--- src/rtl/score_digits_display.sv ---
// Score renderer for the VGA overlay: binary score -> BCD digits by sequential
// double-dabble, drawn from an external 10-glyph ROM at a fixed screen position.
// New digits are committed only while the scan is outside the text band.
module score_digits_display #(
    parameter int         NUM_DIGITS = 4,
    parameter int         SCORE_W    = 14,
    parameter int         START_X    = 332,
    parameter int         START_Y    = 427,
    parameter int         DIGIT_W    = 16,
    parameter int         DIGIT_H    = 32,
    parameter int         GAP        = 4,
    parameter bit         LZ_BLANK   = 1'b1,
    parameter logic [2:0] FG_RGB     = 3'b001,
    parameter logic [2:0] BG_RGB     = 3'b000,
    parameter int         GA_W       = 13
) (
    input  logic               iVGA_CLK,
    input  logic               iRST_n,
    input  logic [9:0]         iVGA_X,
    input  logic [9:0]         iVGA_Y,
    input  logic [SCORE_W-1:0] iScore,
    input  logic               iScore_Valid,
    output logic               oBusy,
    output logic [GA_W-1:0]    oGlyph_Addr,
    input  logic               iGlyph_Pixel,
    output logic               oActive,
    output logic [2:0]         oRGB
);

    localparam int     BW       = 4 * NUM_DIGITS;
    localparam int     PITCH    = DIGIT_W + GAP;
    localparam int     CELL_PIX = DIGIT_W * DIGIT_H;
    localparam longint LIMIT    = 10 ** NUM_DIGITS;
    localparam int     CNT_W    = $clog2(SCORE_W + 1);
    localparam int     CW       = (DIGIT_W > 1) ? $clog2(DIGIT_W) : 1;
    localparam int     RW       = (DIGIT_H > 1) ? $clog2(DIGIT_H) : 1;

    typedef enum logic [1:0] {
        S_IDLE,
        S_CONVERT,
        S_WAIT_SAFE,
        S_COMMIT
    } state_t;

    // Scores that do not fit in NUM_DIGITS decimal digits show as all nines.
    function automatic logic [SCORE_W-1:0] saturate(input logic [SCORE_W-1:0] v);
        if (64'(v) >= LIMIT) saturate = SCORE_W'(LIMIT - 1);
        else                 saturate = v;
    endfunction

    // ---------------- conversion / commit control ----------------
    state_t               state_q, state_d;
    logic [SCORE_W-1:0]   bin_q, bin_d;
    logic [BW-1:0]        bcd_q, bcd_d;
    logic [BW-1:0]        bcd_adj;
    logic [CNT_W-1:0]     cnt_q, cnt_d;
    logic                 pend_q, pend_d;
    logic [SCORE_W-1:0]   pend_val_q, pend_val_d;
    logic [BW-1:0]        shown_q, shown_d;   // digit k (0 = MSD) at [BW-1-4k -: 4]
    logic [10:0]          x11, y11;
    logic                 band_safe;

    assign x11       = {1'b0, iVGA_X};
    assign y11       = {1'b0, iVGA_Y};
    assign band_safe = (y11 < 11'(START_Y)) || (y11 >= 11'(START_Y + DIGIT_H));

    // Next-state logic for capture, double-dabble steps, safe wait and commit.
    always_comb begin
        // NOTE: every variable gets a default first so no path leaves it unassigned (no latch).
        state_d    = state_q;
        bin_d      = bin_q;
        bcd_d      = bcd_q;
        cnt_d      = cnt_q;
        pend_d     = pend_q;
        pend_val_d = pend_val_q;
        shown_d    = shown_q;

        bcd_adj = bcd_q;
        for (int i = 0; i < NUM_DIGITS; i++) begin
            if (bcd_q[4*i +: 4] >= 4'd5) bcd_adj[4*i +: 4] = bcd_q[4*i +: 4] + 4'd3;
        end

        case (state_q)
            S_IDLE: begin
                // A fresh strobe beats an older pending value.
                if (iScore_Valid) begin
                    bin_d   = saturate(iScore);
                    bcd_d   = '0;
                    cnt_d   = '0;
                    pend_d  = 1'b0;
                    state_d = S_CONVERT;
                end else if (pend_q) begin
                    bin_d   = saturate(pend_val_q);
                    bcd_d   = '0;
                    cnt_d   = '0;
                    pend_d  = 1'b0;
                    state_d = S_CONVERT;
                end
            end
            S_CONVERT: begin
                {bcd_d, bin_d} = {bcd_adj[BW-2:0], bin_q, 1'b0};
                cnt_d          = cnt_q + 1'b1;
                if (cnt_q == CNT_W'(SCORE_W - 1)) state_d = S_WAIT_SAFE;
            end
            S_WAIT_SAFE: begin
                if (band_safe) state_d = S_COMMIT;
            end
            S_COMMIT: begin
                shown_d = bcd_q;
                state_d = S_IDLE;
            end
            default: state_d = S_IDLE;
        endcase

        // Strobes arriving while busy are parked; the last one wins.
        if (state_q != S_IDLE && iScore_Valid) begin
            pend_d     = 1'b1;
            pend_val_d = iScore;
        end
    end

    // Control state registers with synchronous active-low reset.
    always_ff @(posedge iVGA_CLK) begin
        // NOTE: sequential state uses non-blocking assignments so all registers update together.
        if (!iRST_n) begin
            state_q    <= S_IDLE;
            bin_q      <= '0;
            bcd_q      <= '0;
            cnt_q      <= '0;
            pend_q     <= 1'b0;
            pend_val_q <= '0;
            // NOTE: the shown digits are reset because they feed visible pixels straight away.
            shown_q    <= '0;
        end else begin
            state_q    <= state_d;
            bin_q      <= bin_d;
            bcd_q      <= bcd_d;
            cnt_q      <= cnt_d;
            pend_q     <= pend_d;
            pend_val_q <= pend_val_d;
            shown_q    <= shown_d;
        end
    end

    assign oBusy = (state_q != S_IDLE);

    // ---------------- pixel pipeline ----------------
    logic [NUM_DIGITS-1:0] blank_vec;
    logic                  zero_run;

    // Leading-zero blanking: a digit blanks when it and every digit left of it are zero.
    always_comb begin
        zero_run  = 1'b1;
        blank_vec = '0;
        for (int k = 0; k < NUM_DIGITS; k++) begin
            zero_run     = zero_run && (shown_q[BW-1-4*k -: 4] == 4'd0);
            blank_vec[k] = LZ_BLANK && zero_run && (k < NUM_DIGITS - 1);
        end
    end

    logic            in_band_c, hit_c, blank_c;
    logic [CW-1:0]   col_c;
    logic [RW-1:0]   row_c;
    logic [3:0]      dig_c;
    logic [GA_W-1:0] addr_c;

    // Stage-1 decode: which cell the scan position hits and the glyph address within it.
    always_comb begin
        in_band_c = (y11 >= 11'(START_Y)) && (y11 < 11'(START_Y + DIGIT_H));
        row_c     = RW'(y11 - 11'(START_Y));
        hit_c     = 1'b0;
        blank_c   = 1'b0;
        col_c     = '0;
        dig_c     = '0;
        for (int k = 0; k < NUM_DIGITS; k++) begin
            if (in_band_c && (x11 >= 11'(START_X + k*PITCH)) &&
                (x11 < 11'(START_X + k*PITCH + DIGIT_W))) begin
                hit_c   = 1'b1;
                col_c   = CW'(x11 - 11'(START_X + k*PITCH));
                dig_c   = shown_q[BW-1-4*k -: 4];
                blank_c = blank_vec[k];
            end
        end
        addr_c = '0;
        if (hit_c) begin
            addr_c = GA_W'(dig_c) * GA_W'(CELL_PIX) + GA_W'(row_c) * GA_W'(DIGIT_W) + GA_W'(col_c);
        end
    end

    logic [GA_W-1:0] addr_q;
    logic            hit1_q, blank1_q, hit2_q, blank2_q;
    logic            active_q;
    logic [2:0]      rgb_q;

    // Three-stage pipeline: address out, ROM read, colour out; flags travel alongside.
    always_ff @(posedge iVGA_CLK) begin
        if (!iRST_n) begin
            addr_q   <= '0;
            hit1_q   <= 1'b0;
            blank1_q <= 1'b0;
            hit2_q   <= 1'b0;
            blank2_q <= 1'b0;
            active_q <= 1'b0;
            rgb_q    <= BG_RGB;
        end else begin
            addr_q   <= addr_c;
            hit1_q   <= hit_c;
            blank1_q <= blank_c;
            hit2_q   <= hit1_q;
            blank2_q <= blank1_q;
            active_q <= hit2_q;
            rgb_q    <= (hit2_q && !blank2_q && iGlyph_Pixel) ? FG_RGB : BG_RGB;
        end
    end

    assign oGlyph_Addr = addr_q;
    assign oActive     = active_q;
    assign oRGB        = rgb_q;

endmodule
--- config.mk ---
export PLATFORM = ihp-sg13g2
export DESIGN_NAME = score_digits_display
export DESIGN_NICKNAME = d
export VERILOG_FILES = /design/src/rtl/score_digits_display.sv
export SDC_FILE = /design/constraint.sdc
export NUM_CORES = 1
export LEC_CHECK = 0
export BUFFER_PORTS_ARGS = -buffer_cell sg13g2_buf_2
export CAP_MARGIN = 30
export CORE_ASPECT_RATIO = 0.5
export CORE_MARGIN = 22
export CORE_UTILIZATION = 58
export DETAILED_ROUTE_END_ITERATION = 10
export GPL_ROUTABILITY_DRIVEN = 1
export PLACE_DENSITY = 0.82
export SYNTH_ARGS = -nofsm -noshare
export SYNTH_HDL_FRONTEND = slang
export SYNTH_SLANG_ARGS = --single-unit
--- constraint.sdc ---
create_clock -name iVGA_CLK -period 1.3 [get_ports iVGA_CLK]
set_input_delay 0.26 -clock iVGA_CLK [delete_from_list [all_inputs] [get_ports iVGA_CLK]]
set_output_delay 0.26 -clock iVGA_CLK [all_outputs]
set_load 0.02 [all_outputs]
---- Word-level counts from Yosys, hierarchy flattened ----
Cells that the tools add are included.
operators by class
  multiplexer cells ....................... 38
  reduce and logical (&&, ||, !) cells .... 27
  order comparisons ....................... 18
  shifts and indexed selects .............. 0
  div/mod/pow operators ................... 0
  $add $sub $neg .......................... 12
  multipliers ............................. 0
  eq/ne operators ......................... 7
  bitwise operators ....................... 1
operators with widths
  operator              number
  $ge 10x9->1 const B   6
  $lt 10x9->1 const B   6
  $mux 14               4
  $mux 4                13
  $mux 16               2
  $pmux 16 s2           1
  $ge 14x14->1 const B  2
  $pmux 14 s2           1
  $ge 4x3->1 const B    4
  $logic_and 1x1->1     14
  $add 13x4->13         1
  $add 13x9->13         1
  $add 4x2->4 const B   3
  $logic_not 4->1       3
  $mux 1                10
  $mux 2                4
  $pmux 2 s4            1
  $pmux 4 s2            1
  $sub 4x4->4 const B   2
  $reduce_bool 2->1     3
  $sub 5x4->5 const B   1
  $add 4x1->4 const B   1
  $eq 2x2->1 const B    2
  $eq 4x4->1 const B    1
  14 further kinds      16
storage, ports and cells
  ROM bits ................................ 0
  logic and storage cells ................. 117
  latch bits .............................. 0
  flip-flop bits (word level) ............. 88
  output and inout port bits .............. 18
  memory bits (writable) .................. 0
  memories kept ........................... 0
  bits of input ports ..................... 38

---- Longest topological paths before layout ----
Gate-level depths: netlist of the first run.
  depth in word-level cells ............... 10
  depth in mapped cells ................... 9

---- Least setup slack after synthesis of the first run ----
OpenSTA, ideal clock, no wires.
  kind .................................... input -> register
  start ................................... input iVGA_Y[1]
  end ..................................... register addr_q[10] (netlist: oGlyph_Addr[10])
  path slack .............................. 0.141 ns
  required time ........................... 1.179 ns
  library setup time ...................... 0.121 ns
  path buffers ............................ 2
  cell stages on the path ................. 8
  arrival ................................. 1.038 ns
  cells stage by stage .................... a21o_2 -> a21oi_2 -> mux2_2 -> nand3_1 -> nand3b_1 -> buf_4 -> buf_16 -> a21oi_2
on the way
  longest elaborated chain between the ends .. 10
  elaborated cells on any way between the ends .. 27
  those cells by class .................... 3 x add/sub; 2 x order compare; 12 x mux; 10 x reduce/logical
RTL lines
  item                                        RTL line  source
  start: declaration                          20        input logic [9:0] iVGA_Y,
  $ge 10x9->1 or $lt 10x9->1 (tied branches)  169       in_band_c = (y11 >= 11'(START_Y)) && (y11 < 11'(START_Y + DIGIT_H));
  $logic_and 1x1->1                           169
  $logic_and 1x1->1 (2 in a row)              176       if (in_band_c && (x11 >= 11'(START_X + k*PITCH)) &&
  $mux 4 (4 in a row)                         176
  $add 13x9->13                               186       addr_c = GA_W'(dig_c) * GA_W'(CELL_PIX) + GA_W'(row_c) * GA_W'(DIGIT_W) + GA_W'(col_c);
  $add 13x4->13                               186
  end signal: assignment                      206       addr_q <= addr_c;
  end: declaration                            190       logic [GA_W-1:0] addr_q;
Several ways; a longest one is shown, not always the timed one.
A chain may end at the register's enable or synchronous reset.

---- Final worst setup path of the first run ----
  start ................................... register state_q[1]
  end ..................................... register pend_val_q[10]
on the way
  longest elaborated chain between the ends .. 2
RTL lines
  item                      RTL line  source
  start: declaration        52        state_t state_q, state_d;
  start signal: assignment  135       state_q <= state_d;
  $reduce_bool 2->1         116       if (state_q != S_IDLE && iScore_Valid) begin
  $logic_and 1x1->1         116
  end signal: assignment    140       pend_val_q <= pend_val_d;
  end: declaration          58        logic [SCORE_W-1:0] pend_val_q, pend_val_d;
No other way between the ends.

==> flow_summary.yaml, run 1 <==
route:
  drcViolationCount: 0
  drt-initial-drc-count: 187
  routedWlPerCell_um: 21.5
  first_pass_iters: 4
  antenna_left: 0
  drt_wl_total_um: 14400
  vias: 3806
  viasPerCell: 5.68
placed_design:
  gp_congestion: 0.531
  place_area_um2: 9210
  port_buffers: 53
  dp_hpwl_um: 11000
global_routing:
  grt-ovfl-total: 0
  grt_pass1_wl_um: 23000
  antenna_found_initial: 0
  grt_pass1_vias: 3818
  grt.total_usage_pct: 7.31
  grt_max_degree: 17
die:
  die_w_um: 211
  rows: 21
  die_y_um: 128
  io_pins: 56
  nWellTaps: 0
  core-area_um2: 13300
  start_util_pct: 61.2
  dieArea_um2: 27000
setup_path:
  crit_path_end_kind: "flop"
  cp_max_fo: 8
  r2r_slack_ns: 0.13
  r2r-start: "state_q[1]"
  path_class: "reg2reg"
  r2r-end: "pend_val_q[10]"
  crit_arrival_ns: 1.35
  start_kind: "flop"
  worstPathRequired_ns: 1.48
  ff2ff_path_depth: 6
sta:
  max_freq_ghz: 0.854
  max_slew_margin_pct: 84.9
  max_slew.worst_pin.slew_ns: 0.378
  fin_tns_setup_ns: 0
  fin_skew_ns: 0.00627
  slew_violations: 0
  fin_crit_ns: 1.17
  grt_setup_unrepaired: "false"
  finalHoldViolations: 0
  fin_hold_ws_ns: 0.121
  finalCritPeriodShare_pct: 90.1
  drv_fanout: 1
  setup_violations: 0
yosys:
  yosysWarnings: 1
  synth.avg_cell_area_um2: 16.3
  synth_area_um2: 8110
  yosys.cell_types.count: 37
  seq_area_frac_synth_pct: 51.9
  synth_seq_cells: 86
  syn_inst: 498
outcome:
  outcome: "finished with violations"
  failed_checks: "fanout limit"
clocking:
  cts_resized: 0
  ctsHoldBuffers: 0
  cts.sinks: 86
  cts.htree.levels: 4
  clkSlewWorstSetupHoldPaths_ns: 0.03
  cts_root_buffer: "buf_8"
  cts_tree: "built"
  cts_max_path_buffers: 2
  cts_buffers: 17
  post-cts-setup-buffers: 0
  insertion_delay_ns: 0.29
layout:
  diodes: 0
  final_cell_mix: "dfrbpq_1, tiehi, buf_2"
  syn_to_final_growth_pct: 23.4
  layout.core_utilization_pct: 75.5
  post_route_cells_drive_above_1_share_pct: 13.6
  final_cell_area_um2: 10000
  nets: 700
pwr:
  worst_ir_drop_vdd_mv: 12.0
  total_power_mw: 6.71
  power.density_nw_per_um2: 670
  leakagePower_nw: 262
worst_hold_path:
  hp-start: "iVGA_X[1]"
  worstHoldEndpoint: "oGlyph_Addr[1]"
  worst_hold_path.num_cells: 3
  min-delay-path-class: "in2reg"
flow_run:
  maxCapViolations: 0
[worst max path at each step]
stage	start	end
global route	state_q[1]	pend_val_q[10]
global placement	iVGA_Y[1]	oGlyph_Addr[11]
CTS	pend_val_q[4]	bin_q[3]
detailed placement	iVGA_Y[1]	oGlyph_Addr[10]
finish	state_q[1]	pend_val_q[10]
floorplan	iVGA_Y[1]	oGlyph_Addr[10]
[state kept, by name (all words and copies together) (netlist names), 2 cells and up]
name,count
cnt_q,4
bcd_q,16
pend_val_q,14
oGlyph_Addr,13
state_q,2
shown_q,16
bin_q,14
[power breakdown]
part / switching [mW] / total (mW) / internal [mW]
clock network: 0.840 / 2.70 / 1.86
registers: 0.0208 / 3.67 / 3.65
logic: 0.209 / 0.344 / 0.135
[worst max-delay path, stage by stage (launching register included)]
cell and delay [ns]:
dfrbpq_1 0.25, nor2_1 0.16, inv_1 0.09, nand2_2 0.06
buf_1 0.21, mux2_1 0.21, and2_1 0.08
[final cells by class]
cell class              count  area, um^2
flip-flops and latches     86        4210
multi-input cells         350        3410
fillers                   592        3250
repair buffers            103         856
clock buffers              17         749
tie cells                  88         639
inverters                  16        87.1
clock inverters            10        54.4
[per-stage QoR]
step,std cells,setup slack [ns]
global placement,643,0.0460
floorplan,584,0.141
finish,670,0.129
CTS,670,0.127
global route,670,0.0306
detailed placement,643,0.0125
[Yosys cell counts, drive strengths merged]
cell    count  area share (%)
mux2       15             3.4
and3        1            0.16
nor4        6             1.1
a21oi      52             6.2
or3         1            0.18
or2         6            0.67
xor2        2            0.36
nand3      26             2.9
a22oi      35             4.7
and2       23             2.6
dfrbpq     86              52
xnor2       6             1.1
nand4       5            0.67
and4        1            0.18
nand3b      3            0.47
nand2      45             4.1
nor2       47             4.5
a221oi      2            0.36
nor3        9             1.0
buf        44             4.7
inv        16             1.1
o21ai      36             4.0
tiehi       1           0.089
a21o        5            0.81
nand2b     10             1.1
or4         2            0.36
tielo       1           0.089
nor2b      12             1.3
[cell families (layout without fill, tap and decap cells)]
| family | Yosys count | in the layout | share of synthesized area [%] |
|---|---|---|---|
| mux | 15 | 15 | 3.38 |
| buf+inv | 60 | 146 | 5.79 |
| other cells | 2 | 88 | 0.179 |
| flops | 86 | 86 | 51.9 |
| xor+xnor | 8 | 8 | 1.43 |
| simple gates | 197 | 197 | 21.3 |
| compound gates | 130 | 130 | 16.0 |
[per-layer routing]
layer | vias to the layer above | global-route usage, % | routed length, um
Metal1 | 2031 | - | -
Metal2 | 1710 | 18.6 | 7610
Metal3 | 65 | 11.6 | 6520
Metal4 | 0 | 0 | 290
Metal5 | - | 0 | 0
Note: power is estimated with default switching activity, not from simulation.
==> inputs of run 2 (changes only) <==
--- a/config.mk
+++ b/config.mk
@@ -13,6 +13,7 @@
 export DETAILED_ROUTE_END_ITERATION = 10
 export GPL_ROUTABILITY_DRIVEN = 1
 export PLACE_DENSITY = 0.82
+export SETUP_SLACK_MARGIN = 0.2
 export SYNTH_ARGS = -nofsm -noshare
 export SYNTH_HDL_FRONTEND = slang
 export SYNTH_SLANG_ARGS = --single-unit
==> flow_summary.yaml, run 2 (synthesis gave the netlist of run 1 again) <==
global_routing:
  grt_max_degree: 17
  grt_pass1_vias: 3850
  grt.total_usage_pct: 7.27
  grt-ovfl-total: 0
  antenna_found_initial: 0
  grt_pass1_wl_um: 22900
sta:
  fin_skew_ns: 0.0121
  max_slew_margin_pct: 90.1
  finalCritPeriodShare_pct: 80.0
  fin_crit_ns: 1.04
  fin_tns_setup_ns: 0
  grt_setup_unrepaired: "true"
  max_freq_ghz: 0.962
  drv_fanout: 1
  max_slew.worst_pin.slew_ns: 0.249
  finalHoldViolations: 0
  slew_violations: 0
  fin_ws_ns: 0.261
  setup_violations: 0
setup_path:
  path_cells: "nor4_2 > nor2_1 > nor3_2 > buf_2 > a21oi_1 > o21ai_1 > a21oi_1"
  critical_path.top_delay_family: "simple AND/OR/NAND/NOR gates"
  max_stage_delay_ns: 0.20
  crit_arrival_ns: 1.21
  path_class: "reg2reg"
  ff2ff_path_depth: 7
  crit_path_top_delay_cell: "dfrbpq_1"
  cp_max_fo: 8
  start_kind: "flop"
  worstPathBufferInverterCount: 1
  crit_cells: 7
  crit_top_cell: "a21oi_1"
  crit_path_end_kind: "flop"
  worstPathRequired_ns: 1.47
die:
  core-area_um2: 13300
  rows: 21
  start_util_pct: 61.2
  die_w_um: 211
  nWellTaps: 0
  dieArea_um2: 27000
  die_y_um: 128
  io_pins: 56
worst_hold_path:
  min-delay-path-class: "in2reg"
  worst_hold_path.num_cells: 3
placed_design:
  port_buffers: 53
  dp_hpwl_um: 10900
  pre_cts_slack_ns: 0.00800
  place_area_um2: 9210
  gp_congestion: 0.538
route:
  metal3_length_um: 6410
  drt-metal2-wl_um: 7450
  vias: 3791
  antenna_left: 0
  routedWlPerCell_um: 21.4
  drt-initial-drc-count: 165
  viasPerCell: 5.67
  wl_metal4_um: 475
  first_pass_iters: 4
  drcViolationCount: 0
  drt_wl_total_um: 14300
layout:
  final_cell_area_um2: 10100
  post_route_cells_drive_above_1_share_pct: 16.4
  register_area_um2: 4220
  final_cell_mix: "tiehi, dfrbpq_1, buf_2"
  top_regs: "bcd_q (16), shown_q (16)"
  layout_commonest_cell: "tiehi"
  syn_to_final_growth_pct: 24.1
  fill_cells: 571
  nets: 699
  multi_input_area_um2: 3460
  diodes: 0
clocking:
  cts_buffers: 17
  insertion_delay_ns: 0.30
  clkSlewWorstSetupHoldPaths_ns: 0.03
  cts_root_buffer: "buf_8"
  cts.sinks: 86
  ctsHoldBuffers: 0
  cts.htree.levels: 4
  cts_max_path_buffers: 2
  cts_tree: "built"
pwr:
  p_comb_share_pct: 5.3
  worst_ir_drop_vdd_mv: 9.29
  power_frac_clock_pct: 40.1
  p_sw_mw: 1.07
  sw_frac_of_total_pct: 15.9
  seq_power_share_pct: 54.6
  internal-power_mw: 5.65
  leakagePower_nw: 262
  power.density_nw_per_um2: 667
outcome:
  failed_checks: "fanout limit"
  outcome: "finished with violations"
flow_run:
  maxCapViolations: 0
run 2: cell types whose count changed in the layout (fill, tap and decap cells not counted), moves of 2 or more:
cell,before,now
nor3_1,9,7
buf_1,46,36
dfrbpq_2,0,2
buf_2,56,65
nor3_2,0,2
dfrbpq_1,86,84
run 2: worst paths after layout:
path,slack [ns],from,endpoint
max,0.26,pend_val_q[4],bin_q[3]
min,0.12,iVGA_X[1],oGlyph_Addr[1]
max reg2reg,0.26,pend_val_q[4],bin_q[3]
min reg2reg,0.27,hit2_q,oActive
run 2: worst min-delay path: stages:
cell and delay, ns:
buf_2 0.06, inv_1 0.04, nor2_2 0.03
run 2: per-layer routing:
metal | part of all wire (%) | up-vias | global-route usage, %
Metal1 | - | 2032 | -
Metal4 | 3.3 | 0 | 0
Metal5 | 0 | - | 0
Metal2 | 52 | 1669 | 18.2
Metal3 | 45 | 90 | 11.7
run 2: cell type report:
type,instances,area share (%)
tie,88,6.34
inverter,16,0.865
multi-input combinational,350,34.3
timing repair buffer,102,8.59
sequential,86,41.9
clock inverter,10,0.541
clock buffer,17,7.44
run 2: power groups by stage:
stage / Sequential (mW) / Combinational, mW / Clock (mW)
3_5_place_dp: 3.70 / 0.338 / 0
6_report: 3.67 / 0.354 / 2.70
4_1_cts: 3.67 / 0.343 / 2.73
2_1_floorplan: 3.69 / 0.234 / 0
5_1_grt: 3.67 / 0.394 / 2.82
3_3_place_gp: 3.70 / 0.331 / 0
run 2: stage by stage:
stage          hold WS (ns)  instances  total power [mW]  util [%]
2_1_floorplan         0.249        584              3.92         -
3_3_place_gp          0.264        642              4.03      69.5
3_5_place_dp          0.262        642              4.04      69.5
4_1_cts               0.114        669              6.74      75.6
5_1_grt              0.0994        669              6.88      75.9
6_report              0.121        669              6.72      75.9
run 2: what timing repair did:
action	4_1_cts	5_1_grt
setup buffers	0	0
pin swaps	0	1
setup endpoints to repair	14	49
resized for setup	3	10
endpoints found under the hold margin	0	0
==> inputs of run 3 (changes only) <==
--- a/config.mk
+++ b/config.mk
@@ -5,6 +5,7 @@
 export SDC_FILE = /design/constraint.sdc
 export NUM_CORES = 1
 export LEC_CHECK = 0
+export ABC_AREA = 1
 export BUFFER_PORTS_ARGS = -buffer_cell sg13g2_buf_2
 export CAP_MARGIN = 30
 export CORE_ASPECT_RATIO = 0.5
==> constraint.sdc (replaced) <==
create_clock -name iVGA_CLK -period 1.1 [get_ports iVGA_CLK]
set_input_delay 0.22 -clock iVGA_CLK [delete_from_list [all_inputs] [get_ports iVGA_CLK]]
set_output_delay 0.22 -clock iVGA_CLK [all_outputs]
set_load 0.02 [all_outputs]
==> flow_summary.yaml, run 3 <==
clocking:
  cts_buffers: 17
  cts.htree.levels: 4
  insertion_delay_ns: 0.30
  cts_root_buffer: "buf_8"
  clkSlewWorstSetupHoldPaths_ns: 0.03
  cts_tree: "built"
  cts.sinks: 86
  cts_max_path_buffers: 2
global_routing:
  grt-ovfl-total: 0
  grt_pass1_wl_um: 25500
  grt_pass1_vias: 4144
  grt.total_usage_pct: 8.29
  grt_max_degree: 17
  antenna_found_initial: 0
yosys:
  syn_inst: 533
  yosysWarnings: 1
  ys.flop_type: "dfrbpq_1"
  synth_area_um2: 7950
  yosys.cell_types.count: 27
  synth_seq_cells: 86
  synth_area_leaders: "dfrbpq_1, nand2_1, a21oi_1"
  yosysTopAreaCell: "dfrbpq_1"
  synth_common_cells: "nand2_1, dfrbpq_1, a21oi_1, inv_1, nor2_1"
  yosys.area.top_type_share_pct: 53.0
  seq_area_frac_synth_pct: 53.0
  synth.most_common_cell: "nand2_1"
  synth.avg_cell_area_um2: 14.9
flow_run:
  maxCapViolations: 0
pwr:
  power.density_nw_per_um2: 737
  leakagePower_nw: 219
  worst_ir_drop_vdd_mv: 14.7
setup_path:
  max_stage_delay_ns: 0.18
  r2r-start: "pend_val_q[9]"
  worstPathRequired_ns: 1.27
  cp_max_fo: 4
  start_kind: "flop"
  path_class: "reg2reg"
  crit_arrival_ns: 1.21
  crit_path_top_delay_cell: "dfrbpq_1"
  crit_path_end_kind: "flop"
  r2r_slack_ns: 0.06
  path_cells: "inv_2 > nor3_2 > nand2_1 > a21o_2 > buf_4 > buf_8 > nand2_2 > nand3_1 > a21oi_1"
  r2r-end: "bin_q[2]"
  ff2ff_path_depth: 9
route:
  antenna_left: 0
  drcViolationCount: 0
  drt-metal2-wl_um: 9030
  viasPerCell: 5.40
  routedWlPerCell_um: 21.3
  wl_metal4_um: 592
  metal3_length_um: 7050
  first_pass_iters: 5
  vias: 4231
  drt-initial-drc-count: 227
  drt_wl_total_um: 16700
  maxUsedRoutingLayer: "Metal4"
sta:
  fin_tns_setup_ns: 0
  slew_violations: 0
  grt_setup_unrepaired: "true"
  fin_hold_ws_ns: 0.0800
  finalHoldViolations: 0
  max_slew.worst_pin.slew_ns: 0.181
  drv_fanout: 1
  max_slew_margin_pct: 92.8
  fin_skew_ns: 0.00708
  max_freq_ghz: 0.963
  fin_crit_ns: 1.04
  finalCritPeriodShare_pct: 94.4
  setup_violations: 0
worst_hold_path:
  hp-start: "iGlyph_Pixel"
  worstHoldEndpoint: "oRGB[0]"
  worst_hold_path.num_cells: 3
  min-delay-path-class: "in2reg"
layout:
  syn_to_final_growth_pct: 38.9
  layout_commonest_cell: "tiehi"
  final_cell_mix: "tiehi, dfrbpq_1, buf_1"
  nets: 813
  diodes: 0
  post_route_cells_drive_above_1_share_pct: 25.3
  instances_no_fill: 783
  fill_cells: 476
  top_regs: "bcd_q (16), shown_q (16)"
die:
  core-area_um2: 13100
  rows: 21
  die_y_um: 127
  start_util_pct: 60.7
  die_w_um: 210
  io_pins: 56
  dieArea_um2: 26600
  nWellTaps: 0
placed_design:
  dp_hpwl_um: 11200
  gp_congestion: 0.553
  placedCellCount: 723
  port_buffers: 53
outcome:
  failed_checks: "fanout limit"
  outcome: "finished with violations"
## run 3: cell count changes after synthesis, moves of 5 or more
| cell | previous run | this run |
|---|---|---|
| a21oi_1 | 47 | 66 |
| a21oi_2 | 5 | 0 |
| a22oi_1 | 35 | 17 |
| and2_1 | 23 | 2 |
| buf_1 | 32 | 24 |
| buf_2 | 10 | 0 |
| inv_1 | 16 | 60 |
| mux2_1 | 14 | 0 |
| nand2_1 | 44 | 95 |
| nand2_2 | 1 | 8 |
| nor2b_1 | 12 | 3 |
| or2_1 | 6 | 0 |
## run 3: logic make-up (layout without fill, tap and decap cells)
family	Yosys count	in the layout	share of synthesized area (%)
AND/OR/NAND/NOR	221	221	23.0
AO/OA/AOI/OAI	130	130	15.6
other	2	88	0.183
buffers and inverters	87	251	6.98
flip-flops	86	86	53.0
XOR/XNOR	7	7	1.28
## run 3: stage by stage
step | total power [mW] | area [um^2] | utilization [%] | worst slack, ns
2_1_floorplan | 4.64 | 8610 | - | -0.0465
3_3_place_gp | 4.81 | 9570 | 73.0 | -0.0970
3_5_place_dp | 4.82 | 9570 | 73.0 | -0.150
4_1_cts | 8.11 | 10800 | 82.7 | 0.130
5_1_grt | 8.34 | 11000 | 84.2 | 0.0131
6_report | 8.14 | 11000 | 84.2 | 0.0620
## run 3: metal layers
metal   GRT usage (%)  vias up
Metal5              0        -
Metal1              -     2225
Metal2           21.6     1881
Metal4              0        0
Metal3           12.8      125
## run 3: worst max path at each step
stage,startpoint,end,slack (ns),depth (start not counted)
global route,pend_val_q[9],bin_q[2],0.01,9
CTS,state_q[1],oBusy,0.13,3
detailed placement,iVGA_Y[1],oGlyph_Addr[11],-0.15,13
finish,pend_val_q[9],bin_q[2],0.06,9
floorplan,iVGA_Y[1],oGlyph_Addr[12],-0.05,12
global placement,iVGA_X[9],oGlyph_Addr[10],-0.1,9
## run 3: power breakdown
group          switching (mW)  internal, mW
combinational           0.320         0.251
clock                    1.01          2.20
sequential             0.0267          4.33
total                    1.35          6.78
## run 3: what timing repair did
item	in CTS	in global routing
hold buffers	0	0
setup buffers	23	10
gates resized for setup	63	32
pin swaps	30	14
hold endpoints to repair	0	0
setup endpoints to repair	73	71
## run 3: critical path, delay by kind of cell, from the launching register on
family | cells | cell delay (ns)
flip-flops | 1 | 0.18
AO/OA/AOI/OAI | 2 | 0.25
AND/OR/NAND/NOR | 4 | 0.27
buffers and inverters | 3 | 0.22
## run 3: final cells by class
cell class / count / area [um^2] / area share, %
multi-input cells: 358 / 3350 / 30.4
clock buffers: 17 / 749 / 6.79
inverters: 61 / 374 / 3.38
clock inverters: 10 / 54.4 / 0.493
flip-flops and latches: 86 / 4230 / 38.3
repair buffers: 163 / 1640 / 14.9
tie cells: 88 / 639 / 5.78
